[src/rtl/pc_redirect_ctrl_pkg.sv]
// pc_redirect_ctrl_pkg
// Purpose : shared definitions for the fetch-PC redirect controller slice.
//           Holds the datapath width, the default reset fetch index and the
//           controller state encodings.
// Ports   : none (package).
// Config  : PC_REDIRECT_STATS_EN (used by pc_redirect_ctrl) adds redirect
//           statistics counters; nothing in this package depends on it.
package pc_redirect_ctrl_pkg;

  // Architectural width of the fetch word index.
  localparam int XLEN = 32;

  // Word index fetched first after reset unless the instance overrides it.
  localparam logic [XLEN-1:0] DEFAULT_RESET_PC = 32'd0;

  // Controller states, kept as plain 2-bit constants so older tooling in the
  // pipeline can still compare against them directly.
  typedef logic [1:0] state_t;
  localparam state_t STATE_BOOT   = 2'd0;
  localparam state_t STATE_RUN    = 2'd1;
  localparam state_t STATE_SQUASH = 2'd2;

endpackage

[src/rtl/squash_timer.sv]
// squash_timer
// Purpose : loadable down-counter that times the fetch squash window after a
//           branch redirect. It stops at zero and reports zero through a flag.
// Ports   : clk       - rising-edge clock
//           reset     - synchronous, active-high; clears the count to 0
//           load      - load loadValue this cycle (wins over decrement)
//           loadValue - value to load
//           dec       - decrement by one when non-zero
//           zero      - count is currently zero
// Config  : no configuration macros.
module squash_timer #(
  parameter int CNT_W = 4
) (
  input  logic             clk,
  input  logic             reset,
  input  logic             load,
  input  logic [CNT_W-1:0] loadValue,
  input  logic             dec,
  output logic             zero
);

  logic [CNT_W-1:0] count;

  // The count sits at zero when idle. A load always takes priority so a new
  // window can start on the same edge the previous one would have expired.
  always_ff @(posedge clk) begin
    if (reset) begin
      count <= '0;
    end else if (load) begin
      count <= loadValue;
    end else if (dec && (count != '0)) begin
      count <= count - 1'b1;
    end
  end

  // Zero flag is decoded from the register so the controller sees it with no
  // path back to any primary input.
  assign zero = (count == '0);

endmodule

[src/rtl/pc_redirect_ctrl.sv]
// pc_redirect_ctrl
// Purpose : owns the architectural fetch PC. Advances it each cycle, holds it
//           on a hazard stall, and on a taken EX-stage branch loads the target,
//           pulses the IF/ID and ID/EX flushes for one cycle and keeps fetch
//           invalid for SQUASH_CYCLES cycles before resuming at the target.
// Ports   : clk           - rising-edge pipeline clock
//           reset         - synchronous, active-high
//           br_success    - branch taken this cycle (from EX)
//           br_target     - redirect target word index
//           stall         - hazard unit holds the fetch PC
//           pc            - registered fetch word index
//           fetch_valid   - pc is a live fetch
//           flush_if_id   - one-cycle IF/ID clear
//           flush_id_ex   - one-cycle ID/EX clear
//           redirect_busy - high while squashing
//           taken_count   - accepted redirects (PC_REDIRECT_STATS_EN only)
//           squash_count  - cycles spent squashing (PC_REDIRECT_STATS_EN only)
// Config  : define PC_REDIRECT_STATS_EN to add the saturating statistics
//           counters; without it the ports and counters do not exist.
module pc_redirect_ctrl
  import pc_redirect_ctrl_pkg::*;
#(
  parameter logic [XLEN-1:0] RESET_PC      = DEFAULT_RESET_PC,
  parameter int              SQUASH_CYCLES = 2,
  parameter int              CNT_W         = 4
) (
  input  logic            clk,
  input  logic            reset,
  input  logic            br_success,
  input  logic [XLEN-1:0] br_target,
  input  logic            stall,
  output logic [XLEN-1:0] pc,
  output logic            fetch_valid,
  output logic            flush_if_id,
  output logic            flush_id_ex,
  output logic            redirect_busy
`ifdef PC_REDIRECT_STATS_EN
  ,
  output logic [31:0]     taken_count,
  output logic [31:0]     squash_count
`endif
);

  // The timer counts down to zero and the exit happens on the zero cycle, so
  // loading N-1 yields exactly N invalid-fetch cycles.
  localparam logic [CNT_W-1:0] SQUASH_LOAD = CNT_W'(SQUASH_CYCLES - 1);

  state_t state;
  logic   takeRedirect;
  logic   squashDone;

  // A redirect is only accepted while running; BOOT and SQUASH ignore EX.
  assign takeRedirect = (state == STATE_RUN) && br_success;

  squash_timer #(
    .CNT_W (CNT_W)
  ) u_squash_timer (
    .clk       (clk),
    .reset     (reset),
    .load      (takeRedirect),
    .loadValue (SQUASH_LOAD),
    .dec       (state == STATE_SQUASH),
    .zero      (squashDone)
  );

  // Main sequencer. Flushes default low every cycle so they can only ever be
  // a single-cycle pulse on the RUN->SQUASH edge. Redirect beats stall, stall
  // beats increment; pc+1 wraps naturally at 32 bits.
  always_ff @(posedge clk) begin
    if (reset) begin
      state         <= STATE_BOOT;
      pc            <= RESET_PC;
      fetch_valid   <= 1'b0;
      flush_if_id   <= 1'b0;
      flush_id_ex   <= 1'b0;
      redirect_busy <= 1'b0;
    end else begin
      flush_if_id <= 1'b0;
      flush_id_ex <= 1'b0;
      case (state)
        STATE_BOOT: begin
          state       <= STATE_RUN;
          fetch_valid <= 1'b1;
        end
        STATE_RUN: begin
          if (br_success) begin
            pc            <= br_target;
            flush_if_id   <= 1'b1;
            flush_id_ex   <= 1'b1;
            fetch_valid   <= 1'b0;
            redirect_busy <= 1'b1;
            state         <= STATE_SQUASH;
          end else if (!stall) begin
            pc <= pc + 1'b1;
          end
        end
        STATE_SQUASH: begin
          if (squashDone) begin
            state         <= STATE_RUN;
            fetch_valid   <= 1'b1;
            redirect_busy <= 1'b0;
          end
        end
        default: begin
          state         <= STATE_BOOT;
          fetch_valid   <= 1'b0;
          redirect_busy <= 1'b0;
        end
      endcase
    end
  end

`ifdef PC_REDIRECT_STATS_EN
  // Statistics: both counters stick at all-ones rather than wrapping so a
  // long run never reports a misleadingly small number.
  always_ff @(posedge clk) begin
    if (reset) begin
      taken_count  <= '0;
      squash_count <= '0;
    end else begin
      if (takeRedirect && (taken_count != 32'hFFFF_FFFF)) begin
        taken_count <= taken_count + 1'b1;
      end
      if ((state == STATE_SQUASH) && (squash_count != 32'hFFFF_FFFF)) begin
        squash_count <= squash_count + 1'b1;
      end
    end
  end
`else
  // No statistics hardware in this build.
`endif

endmodule

[config.mk]
export PLATFORM = ihp-sg13g2
export DESIGN_NAME = pc_redirect_ctrl
export DESIGN_NICKNAME = d
export VERILOG_FILES = /design/src/rtl/pc_redirect_ctrl_pkg.sv /design/src/rtl/squash_timer.sv /design/src/rtl/pc_redirect_ctrl.sv
export SDC_FILE = /design/constraint.sdc
export NUM_CORES = 1
export LEC_CHECK = 0
export ABC_AREA = 1
export BUFFER_PORTS_ARGS = -buffer_cell sg13g2_buf_2
export CAP_MARGIN = 20
export CORE_MARGIN = 17
export CORE_UTILIZATION = 58
export CTS_CLUSTER_DIAMETER = 100
export CTS_CLUSTER_SIZE = 4
export DETAILED_ROUTE_END_ITERATION = 7
export MAX_ROUTING_LAYER = Metal4
export PLACE_DENSITY = 0.85
export SKIP_CTS_REPAIR_TIMING = 1
export SLEW_MARGIN = 20
export SYNTH_ARGS = -nofsm -noshare
export SYNTH_HDL_FRONTEND = slang
export SYNTH_SLANG_ARGS = --single-unit
[constraint.sdc]
create_clock -name clk -period 3.7 [get_ports clk]
set_input_delay 0.555 -clock clk [delete_from_list [all_inputs] [get_ports clk]]
set_output_delay 0.555 -clock clk [all_outputs]
set_load 0.03 [all_outputs]
==> results of run 1 <==
-- worst max path at each step --
| stage | depth (start not counted) | slack (ns) | from | to |
|---|---|---|---|---|
| final | 17 | 0.59 | pc[1]$_SDFFE_PP0P_ | pc[31]$_SDFFE_PP0P_ |
| after global routing | 17 | 0.27 | pc[1]$_SDFFE_PP0P_ | pc[31]$_SDFFE_PP0P_ |
| after CTS | 17 | 0.63 | pc[1]$_SDFFE_PP0P_ | pc[31]$_SDFFE_PP0P_ |
| after detailed placement | 17 | 0.67 | pc[1]$_SDFFE_PP0P_ | pc[31]$_SDFFE_PP0P_ |
| after floorplan | 17 | 1.09 | pc[1]$_SDFFE_PP0P_ | pc[29]$_SDFFE_PP0P_ |
| after global placement | 17 | 0.93 | pc[1]$_SDFFE_PP0P_ | pc[30]$_SDFFE_PP0P_ |
-- Yosys cell counts (2+ instances only) --
master / number
o21ai_1: 32
xnor2_1: 11
inv_1: 39
xor2_1: 2
a21o_1: 16
nor2_1: 13
nand2b_1: 8
nor3_1: 4
buf_1: 12
nand4_1: 4
buf_2: 4
a22oi_1: 2
nand2_1: 44
dfrbpq_1: 40
a221oi_1: 5
nor3_2: 6
a21oi_1: 47
a21oi_2: 3
nor2b_1: 2
nand3_1: 9
-- state kept, by name, summed over array words and instances (netlist names) --
name and cells:
flush_id_ex 1, fetch_valid 1, state 1, u_squash_timer.count 4, pc 32, redirect_busy 1
-- per-stage QoR --
step,power (mW),util [%]
CTS,0.9491,75.98
detailed placement,0.7669,74.17
floorplan,0.7162,-
finish,0.9438,75.98
global placement,0.7627,74.17
global route,0.9800,75.98
-- power groups by stage --
stage          Sequential, mW  Combinational, mW  Clock [mW]
6_report                0.630              0.131       0.182
4_1_cts                 0.630              0.131       0.188
5_1_grt                 0.632              0.145       0.203
2_1_floorplan           0.654             0.0625           0
3_5_place_dp            0.637              0.130           0
3_3_place_gp            0.636              0.127           0
-- critical path: cells and delay by family, from the launching register on --
| family | cells | cell delay, ns |
|---|---|---|
| simple gates | 16 | 2.73 |
| flops | 1 | 0.21 |
| compound gates | 1 | 0.05 |
-- kinds of logic after synthesis --
logic type	count (synthesis)	share of synthesized area, %
xor gates and xnor gates	13	4.315
AOI/OAI and AO/OA	105	24.19
and+or+nand+nor	93	18.34
buffers and inverters	57	8.174
other	1	0.1660
DFF	40	44.81
-- per-layer routing --
layer	global-route usage, %	vias up
Metal5	-	-
Metal4	0	0
Metal3	13.84	52
Metal2	23.28	1016
Metal1	-	1274
-- cell type report --
| cell class | instances | area (um^2) | area share, % |
|---|---|---|---|
| flip-flops and latches | 40 | 1960 | 35.89 |
| inverters | 40 | 219.5 | 4.021 |
| clock buffers | 9 | 130.6 | 2.393 |
| tie cells | 40 | 290.3 | 5.317 |
| multi-input cells | 211 | 2048 | 37.52 |
| repair buffers | 94 | 811.0 | 14.86 |
==> impl_summary.txt, run 1 <==
----------------------------------------------------
[Setup path]
  Endpoint of the worst-slack reg-to-reg timing path ... pc[31]$_SDFFE_PP0P_
  Worst endpoint data arrival time ... 3.22 ns
  Sort of element at the end of the critical path ... register
  Critical path data required time ... 3.80 ns
  Critical-path cell list ... nand2_2 -> nor3_2 -> nand4_1 -> nor3_2 -> nand4_1 -> nor3_2 -> nand4_1 -> nor3_2 -> nand4_1 -> nor3_2 -> nand3_1 -> nor3_2 -> nand2_1 -> nand2_1 -> nand3_1 -> nand2_1 -> a21oi_2
  Maximum cell stage delay along the critical path ... a little over 0.3 ns
  Cell seen most often among critical-path stages ... nor3_2
  Worst Setup Path Type ... register to register
  Setup slack on the worst flop-to-flop path ... just under 0.6 ns
  CP Max Fanout ... 6
  Worst Setup Start Kind ... register
  Startpoint of the most critical register-to-register path ... pc[1]$_SDFFE_PP0P_
  Count of cells along the worst register-to-register path ... 17
  Worst path slowest cell ... nand4_1

[GRT]
  Global-route wire length before repair ... 14770 um
  GRT Total Usage ... around an eighth
  Overflow left after global routing ... 0
  Vias in the first global route ... 2407
  Maximum number of pins on one net before global-route repair ... 9
  Initial antenna violation count ... 0

[Yosys]
  Synthesized instance count ... about 300
  Main flop type after synthesis ... dfrbpq_1
  Post-synthesis area per instance ... 14.15 um^2
  Post-synthesis cell type count ... 26
  Library cell with the largest summed area after synthesis ... dfrbpq_1
  Post-synthesis sequential area ratio ... 44.81%
  Synthesized flop and latch total ... 40
  Leading cell types by total area after synthesis ... dfrbpq_1, a21oi_1, nand2_1
  Number of synthesis warnings ... 1
  Top cell type's share of synthesized area ... between 40 and 50%
  Netlist area before placement ... 4373 um^2

[Routing]
  Drt total wl ... 9329 um
  Average via count per standard cell ... 5.396
  Via count ... 2342
  Metal3 Wirelength ... 4041 um
  Top routing layer in use ... Metal4
  Wire per inst ... 21.50 um
  DR DRC count ... 0
  Metal4 WL post-DR ... 205 um
  Antenna viol nets, final ... 0
  First DRT Iteration DRCs ... 121
  Routed Metal2 length ... 5082 um
  DR pass1 iterations ... 4

[Pwr]
  Leakage component of the power ... around 130 nW
  Internal power summed over all cells ... 752.1 uW
  Register share of total power ... around two thirds
  Part of the total power dissipated in combinational logic ... 13.9%
  Switching share of power ... 20.30%
  Power per Cell Area ... 172.9 nW/um^2
  Part of the total power dissipated in the clock network ... between 15 and 20%
  P_sw ... around 190 uW
  IR Drop Worst-Case VDD ... 1382 uV

[Clock network]
  Max clock buf depth ... 2
  Clock sink count ... 40
  H-tree Lvls ... 3
  Clock transition time at the flip-flop clock pins of the worst setup and hold paths ... 0.04 ns
  Clock buffers created by TritonCTS ... 9
  Clock Tree Root ... buf_4
  TritonCTS clock tree ... built
  Clock latency on the worst-skew pair ... between 0.2 and 0.25 ns

[Timing]
  Number of max-fanout violations in the final report ... 0
  Fin Clk Skew ... 0.006129 ns
  Period Utilization, post-route ... a little over four fifths
  Max frequency ... 321.2 MHz
  Final TNS setup ... 0 ns
  Number of max-slew violations in the final report ... 0
  Unrepaired setup endpoints after global routing ... false
  Headroom to the max-slew limit ... 88.28%
  Transition time of the tightest slew-check pin ... around 0.3 ns
  Shortest clock period the worst path allows after layout ... 3.114 ns
  Final setup violation count ... 0
  Final WS setup ... 0.5865 ns
  Worst hold slack ... 0.2920 ns
  Number of hold-slack violations in the final timing report ... 0

[Flow run]
  Max_cap viols ... 0

[Cells and area]
  Antenna diode instance count ... 0
  Post-Layout Inst Area ... 5460 um^2
  Final net count ... 472
  Most frequent standard cell in the layout excluding fill and tap cells ... buf_2
  Fraction of final layout cells with drive strength greater than 1 ... between 20% and 30%
  Area growth syn-to-layout ... 24.85%
  Number of filler instances in the final layout ... 355
  Non-filler instance count after layout ... 434
  Most frequent cells in the layout ... buf_2, a21oi_1, nand2_1

[Placed design]
  Worst slack at placement ... 0.6725 ns
  Placement-stage cell area ... 5329 um^2
  Routability Congestion ... 0.6489
  Post-detailed-placement half-perimeter wirelength ... ~7500 um
  Placed instance count ... 425
  IO Port Bufs ... between 70 and 80

[Die]
  Vertical extent of the die ... 120.8 um
  I/O pin total ... 72
  Starting utilization of the core area ... 60.86%
  Die W ... 120.8 um
  Floorplan row count ... 22
  Core ar. ... 7185 um^2
  Tap cell count ... 0
  Area enclosed by the die boundary ... 14600 um^2

[Status]
  Result of the run ... completed

[Min path]
  Cell count of the worst hold path ... 1
  Capture endpoint of the worst hold path ... redirect_busy$_SDFFE_PP0P_
  Start point of the worst hold path ... state[1]$_SDFFE_PP0P_
  Hold/Removal Path Class ... register to register

----------------------------------------------------
(Power assumes the default switching activity.)
==> inputs of run 2 (changes only) <==
CORE_UTILIZATION = 54   (was 58)
PLACE_DENSITY = 0.8   (was 0.85)
clock period = 2.91 ns   (was 3.7 ns; I/O delays follow)
==> impl_summary.txt, run 2 (synthesis gave the netlist of run 1 again) <==
----------------------------------------------------
[Pwr]
  Post-layout total power ... 1.203 mW
  IR Drop Worst-Case VDD ... about 2300 uV
  Leakage component of the power ... 165.4 nW
  Switching share of power ... 20.55%
  Register share of total power ... approximately two thirds
  P_sw ... between 200 and 250 uW
  Power per Cell Area ... 218.9 nW/um^2
  Part of the total power dissipated in combinational logic ... 13.7%
  Internal power summed over all cells ... 955.7 uW
  Part of the total power dissipated in the clock network ... 19.7%

[Setup path]
  CP Max Fanout ... 6
  Endpoint of the worst-slack reg-to-reg timing path ... pc[30]$_SDFFE_PP0P_
  Worst Path Buf+Inv ... 1
  Delay-heaviest family, CP ... simple AND/OR/NAND/NOR gates
  Beginning of the critical path ... pc[1]$_SDFFE_PP0P_
  Worst endpoint data arrival time ... 2.73 ns
  Maximum cell stage delay along the critical path ... 0.21 ns
  Worst Setup Start Kind ... register
  Cell seen most often among critical-path stages ... nor3_2
  Count of cells along the worst register-to-register path ... 17
  Worst Setup Path Type ... register to register
  Critical path data required time ... approximately 3 ns
  Critical-path cell list ... nand2_2 -> nor3_2 -> nand4_1 -> nor3_2 -> nand4_1 -> nor3_2 -> nand4_1 -> nor3_2 -> nand4_1 -> nor3_2 -> nand3_1 -> buf_4 -> nor3_2 -> nand3_1 -> nand3_1 -> nand2_1 -> a21oi_2
  Setup slack on the worst flop-to-flop path ... roughly 0.28 ns
  Startpoint of the most critical register-to-register path ... pc[1]$_SDFFE_PP0P_
  Stages on the worst setup path ... 17
  Sort of element at the end of the critical path ... register
  Worst path slowest cell ... dfrbpq_1

[GRT]
  GRT Total Usage ... 11.82%
  Global-route wire length before repair ... about 15000 um
  Maximum number of pins on one net before global-route repair ... 9
  Initial antenna violation count ... 0
  Vias in the first global route ... approximately 2400
  Overflow left after global routing ... 0

[Routing]
  Metal3 Wirelength ... 3902 um
  DR DRC count ... 0
  DR pass1 iterations ... 4
  Metal4 WL post-DR ... 414 um
  First DRT Iteration DRCs ... 138
  Average via count per standard cell ... 5.434
  Wire per inst ... 21.39 um
  Drt total wl ... 9370 um
  Via count ... 2380
  Antenna viol nets, final ... 0
  Top routing layer in use ... Metal4
  Routed Metal2 length ... roughly 5000 um

[Clock network]
  Clock latency on the worst-skew pair ... around 0.22 ns
  TritonCTS clock tree ... built
  Clock buffers created by TritonCTS ... 9
  Max clock buf depth ... 2
  Clock Tree Root ... buf_4
  Clock sink count ... 40
  H-tree Lvls ... 3
  Clock transition time at the flip-flop clock pins of the worst setup and hold paths ... 0.04 ns

[Flow run]
  Max_cap viols ... 0

[Cells and area]
  Most frequent standard cell in the layout excluding fill and tap cells ... buf_2
  Post-Layout Inst Area ... 5496 um^2
  Most frequent cells in the layout ... buf_2, a21oi_1, nand2_1
  Fraction of final layout cells with drive strength greater than 1 ... 21.23%
  Final net count ... between 400 and 500
  Number of flip-flops under the largest register name ... 32
  Area taken by flip-flops and latches ... 1960 um^2
  Non-filler instance count after layout ... 438
  Top reg by flops ... pc
  Core utilization of the finished layout ... 70.80%
  Multi-input logic area ... 2048 um^2
  Registers with the most flip-flops ... pc (32), u_squash_timer.count (4)
  Number of filler instances in the final layout ... approximately 400
  Area growth syn-to-layout ... 25.68%
  Antenna diode instance count ... 0

[Timing]
  Period Utilization, post-route ... 90.28%
  Shortest clock period the worst path allows after layout ... 2.627 ns
  Worst hold slack ... 0.2974 ns
  Final WS setup ... 0.2828 ns
  Number of max-slew violations in the final report ... 0
  Fin Clk Skew ... roughly 0.0064 ns
  Max frequency ... 380.6 MHz
  Number of max-fanout violations in the final report ... 0
  Number of hold-slack violations in the final timing report ... 0
  Final TNS setup ... 0 ns
  Transition time of the tightest slew-check pin ... 0.3638 ns
  Unrepaired setup endpoints after global routing ... false
  Final setup violation count ... 0
  Headroom to the max-slew limit ... 85.49%

[Die]
  Starting utilization of the core area ... a little under three fifths
  Die W ... ~120 um
  Core ar. ... 7762 um^2
  Floorplan row count ... 23
  I/O pin total ... 72
  Tap cell count ... 0
  Vertical extent of the die ... ~120 um
  Area enclosed by the die boundary ... 15370 um^2

[Min path]
  Capture endpoint of the worst hold path ... redirect_busy$_SDFFE_PP0P_
  Start point of the worst hold path ... state[1]$_SDFFE_PP0P_
  Hold/Removal Path Class ... register to register
  Cell count of the worst hold path ... 1

[Placed design]
  Placed instance count ... 425
  Post-detailed-placement half-perimeter wirelength ... ~7300 um
  IO Port Bufs ... 71
  Placement-stage cell area ... 5329 um^2
  Worst slack at placement ... around 0.12 ns
  Routability Congestion ... 0.6320

[Status]
  Result of the run ... completed

----------------------------------------------------
==> run 2: worst max-delay path by stage <==
stage                          end  slack, ns
4_1_cts        pc[30]$_SDFFE_PP0P_       0.08
6_report       pc[30]$_SDFFE_PP0P_       0.28
2_1_floorplan  pc[29]$_SDFFE_PP0P_       0.30
3_5_place_dp   pc[31]$_SDFFE_PP0P_       0.12
3_3_place_gp   pc[29]$_SDFFE_PP0P_       0.29
5_1_grt        pc[30]$_SDFFE_PP0P_       0.04
==> run 2: metal layers <==
metal	global-route usage (%)	vias to the layer above
Metal1	-	1280
Metal2	23.39	1042
Metal3	12.00	58
Metal4	0	0
Metal5	-	-
==> run 2: final cells by class <==
type                    count  area share, %
clock buffers               9          2.377
flip-flops and latches     40          35.66
tie cells                  40          5.282
multi-input cells         211          37.27
inverters                  40          3.995
repair buffers             98          15.42
==> run 2: worst register-to-register path, stage by stage (launching register included) <==
cell	delay [ns]
dfrbpq_1	0.21
nand2_2	0.08
nor3_2	0.13
nand4_1	0.21
nor3_2	0.16
nand4_1	0.19
nor3_2	0.11
nand4_1	0.21
nor3_2	0.13
nand4_1	0.17
nor3_2	0.18
nand3_1	0.12
buf_4	0.10
nor3_2	0.15
nand3_1	0.13
nand3_1	0.08
nand2_1	0.07
a21oi_2	0.06
==> run 2: power groups by stage <==
stage                     Clock [mW]  Combinational, mW  Sequential (mW)
after floorplan                    0             0.0795            0.831
after global placement             0              0.160            0.809
after detailed placement           0              0.164            0.810
after CTS                      0.245              0.165            0.801
after global routing           0.266              0.183            0.803
final                          0.237              0.165            0.801
==> inputs of run 3 (changes only) <==
ABC_AREA = default   (was 1)
CORE_UTILIZATION = 55   (was 54)
CTS_CLUSTER_DIAMETER = default   (was 100)
==> impl_summary.txt, run 3 <==
----------------------------------------------------
[Status]
  Result of the run ... completed

[Min path]
  Hold/Removal Path Class ... register to register
  Capture endpoint of the worst hold path ... u_squash_timer.count[3]$_SDFFE_PP0P_
  Cell count of the worst hold path ... 2
  Start point of the worst hold path ... u_squash_timer.count[3]$_SDFFE_PP0P_

[Flow run]
  Max_cap viols ... 0

[Setup path]
  Count of cells along the worst register-to-register path ... 5
  Critical path data required time ... 3.00 ns
  Endpoint of the worst-slack reg-to-reg timing path ... pc[14]$_SDFFE_PP0P_
  Worst Setup Path Type ... register to register
  Maximum cell stage delay along the critical path ... 0.51 ns
  Critical-path cell list ... nand4_1 -> nor3_1 -> nand3_1 -> mux2_1 -> a21oi_1
  Worst Path Buf+Inv ... 0
  Setup slack on the worst flop-to-flop path ... 1.14 ns
  Worst endpoint data arrival time ... 1.86 ns
  CP Max Fanout ... 8
  Worst Setup Start Kind ... register
  Sort of element at the end of the critical path ... register
  Worst path slowest cell ... nor3_1
  Delay-heaviest family, CP ... simple AND/OR/NAND/NOR gates
  Startpoint of the most critical register-to-register path ... pc[1]$_SDFFE_PP0P_

[GRT]
  Overflow left after global routing ... 0
  Initial antenna violation count ... 0
  Global-route wire length before repair ... roughly 18000 um
  GRT Total Usage ... 13.51%
  Vias in the first global route ... 2758
  Maximum number of pins on one net before global-route repair ... 9

[Clock network]
  Clock latency on the worst-skew pair ... 0.23 ns
  Max clock buf depth ... 2
  Clock buffers created by TritonCTS ... 9
  Clock transition time at the flip-flop clock pins of the worst setup and hold paths ... 0.04 ns
  H-tree Lvls ... 3
  Clock Tree Root ... buf_4
  TritonCTS clock tree ... built
  Clock sink count ... 40

[Timing]
  Headroom to the max-slew limit ... 80.18%
  Period Utilization, post-route ... 60.70%
  Final setup violation count ... 0
  Unrepaired setup endpoints after global routing ... false
  Number of max-fanout violations in the final report ... 0
  Worst hold slack ... 0.3023 ns
  Max frequency ... 566.1 MHz
  Fin Clk Skew ... 0.008195 ns
  Shortest clock period the worst path allows after layout ... 1.766 ns
  Transition time of the tightest slew-check pin ... roughly 0.50 ns
  Final TNS setup ... 0 ns
  Number of hold-slack violations in the final timing report ... 0
  Number of max-slew violations in the final report ... 0

[Yosys]
  Number of synthesis warnings ... 1
  Top cell types by occurrence after synthesis ... dfrbpq_1, a21oi_1, o21ai_1
  Leading cell types by total area after synthesis ... dfrbpq_1, a21oi_1, o21ai_1
  Top cell type's share of synthesized area ... 41.00%
  Post-synthesis sequential area ratio ... 41.00%
  Synthesized instance count ... 332
  Library cell with the largest summed area after synthesis ... dfrbpq_1
  Netlist area before placement ... ~4800 um^2
  Share of the synthesized area in compound gates (AO/OA/AOI/OAI) ... 18.45%
  Post-synthesis area per instance ... 14.39 um^2
  Multiplexer fraction of the synthesized cell area ... 3.037%
  Post-synthesis cell type count ... 29
  Post-synthesis simple-gate area fraction ... 32.77%
  Area share of xor/xnor cells in the synthesized design ... 0.3037%
  Dominant combinational cell family by area after synthesis ... simple AND/OR/NAND/NOR gates
  Main flop type after synthesis ... dfrbpq_1
  Most frequent cell after synthesis ... dfrbpq_1
  Synthesized flop and latch total ... 40

[Cells and area]
  Top reg by flops ... pc
  Registers with the most flip-flops ... pc (32), u_squash_timer.count (4)
  Antenna diode instance count ... 0
  Fraction of final layout cells with drive strength greater than 1 ... 17.94%
  Area growth syn-to-layout ... 23.01%
  Number of flip-flops under the largest register name ... 32
  Most frequent standard cell in the layout excluding fill and tap cells ... buf_2
  Most frequent cells in the layout ... buf_2, dfrbpq_1, tiehi
  Final net count ... 495

[Routing]
  Average via count per standard cell ... 6.158
  Antenna viol nets, final ... 0
  Drt total wl ... 11300 um
  Via count ... 2814
  Wire per inst ... 24.72 um
  DR DRC count ... 0
  DR pass1 iterations ... 4
  First DRT Iteration DRCs ... 233

[Die]
  Core ar. ... 8404 um^2
  I/O pin total ... between 70 and 80
  Starting utilization of the core area ... 56.87%
  Vertical extent of the die ... between 100 and 150 um
  Area enclosed by the die boundary ... 16180 um^2
  Floorplan row count ... 24
  Tap cell count ... 0
  Die W ... 127.2 um

[Placed design]
  IO Port Bufs ... 71
  Routability Congestion ... 0.6090
  Post-detailed-placement half-perimeter wirelength ... 8894 um

[Pwr]
  Power per Cell Area ... 208.4 nW/um^2
  Leakage component of the power ... 176.5 nW
  IR Drop Worst-Case VDD ... between 1500 and 2000 uV

----------------------------------------------------
[run 3: cell types whose count changed after synthesis, moves of 9 or more]
cell	change
inv_1	-31
nand2_1	-18
a21oi_1	-15
nor2_1	+14
nor4_1	+12
and2_1	+11
and3_1	+11
nor3_1	+11
xnor2_1	-11
buf_1	+9
nand4_1	+9
[run 3: per-stage QoR]
stage / total power [mW] / util, % / setup slack [ns] / instance area (um^2) / std cells
floorplan: 0.9222 / - / 1.417 / 5062 / 371
global placement: 0.9910 / 68.39 / 1.187 / 5748 / 448
detailed placement: 0.9961 / 68.39 / 1.091 / 5748 / 448
CTS: 1.230 / 69.95 / 1.169 / 5879 / 457
global route: 1.271 / 69.95 / 0.9405 / 5879 / 457
finish: 1.225 / 69.95 / 1.144 / 5879 / 457
[run 3: final cells by class]
cell class,instances,area [um^2]
repair buffers,99,847.3
fillers,457,2526
clock buffers,9,130.6
tie cells,40,290.3
flip-flops and latches,40,1960
inverters,8,43.55
multi-input cells,261,2607
[run 3: cell families after synthesis]
| logic type | Yosys count |
|---|---|
| other cells | 1 |
| xor+xnor | 1 |
| buf+inv | 30 |
| simple gates | 166 |
| compound gates | 86 |
| flops | 40 |
| mux | 8 |
[run 3: worst max-delay path by stage]
stage	slack, ns	to	from	cells past startpoint
after floorplan	1.42	pc[19]$_SDFFE_PP0P_	pc[1]$_SDFFE_PP0P_	6
after global placement	1.19	pc[0]$_SDFFE_PP0P_	br_success	10
after detailed placement	1.09	pc[0]$_SDFFE_PP0P_	br_success	10
after CTS	1.17	pc[14]$_SDFFE_PP0P_	pc[1]$_SDFFE_PP0P_	5
after global routing	0.94	pc[14]$_SDFFE_PP0P_	pc[1]$_SDFFE_PP0P_	5
final	1.14	pc[14]$_SDFFE_PP0P_	pc[1]$_SDFFE_PP0P_	5
[run 3: worst min-delay path, delay by kind of cell, from the launching register on]
kind	cells	cell delay [ns]
buf+inv	1	0.04
flops	1	0.18
simple gates	1	0.05
[run 3: routing by layer]
metal	part of all wire (%)	global-route usage (%)	vias to the layer above	wire length [um]
Metal5	0	-	-	0
Metal1	-	-	1457	-
Metal4	4.3	0	0	490
Metal2	52	25.98	1267	5929
Metal3	43	14.30	90	4876
[run 3: power breakdown]
| group | switching [mW] | internal, mW |
|---|---|---|
| Sequential | 0.0266 | 0.782 |
| Clock | 0.123 | 0.113 |
| Combinational | 0.112 | 0.0678 |
| Total | 0.262 | 0.963 |
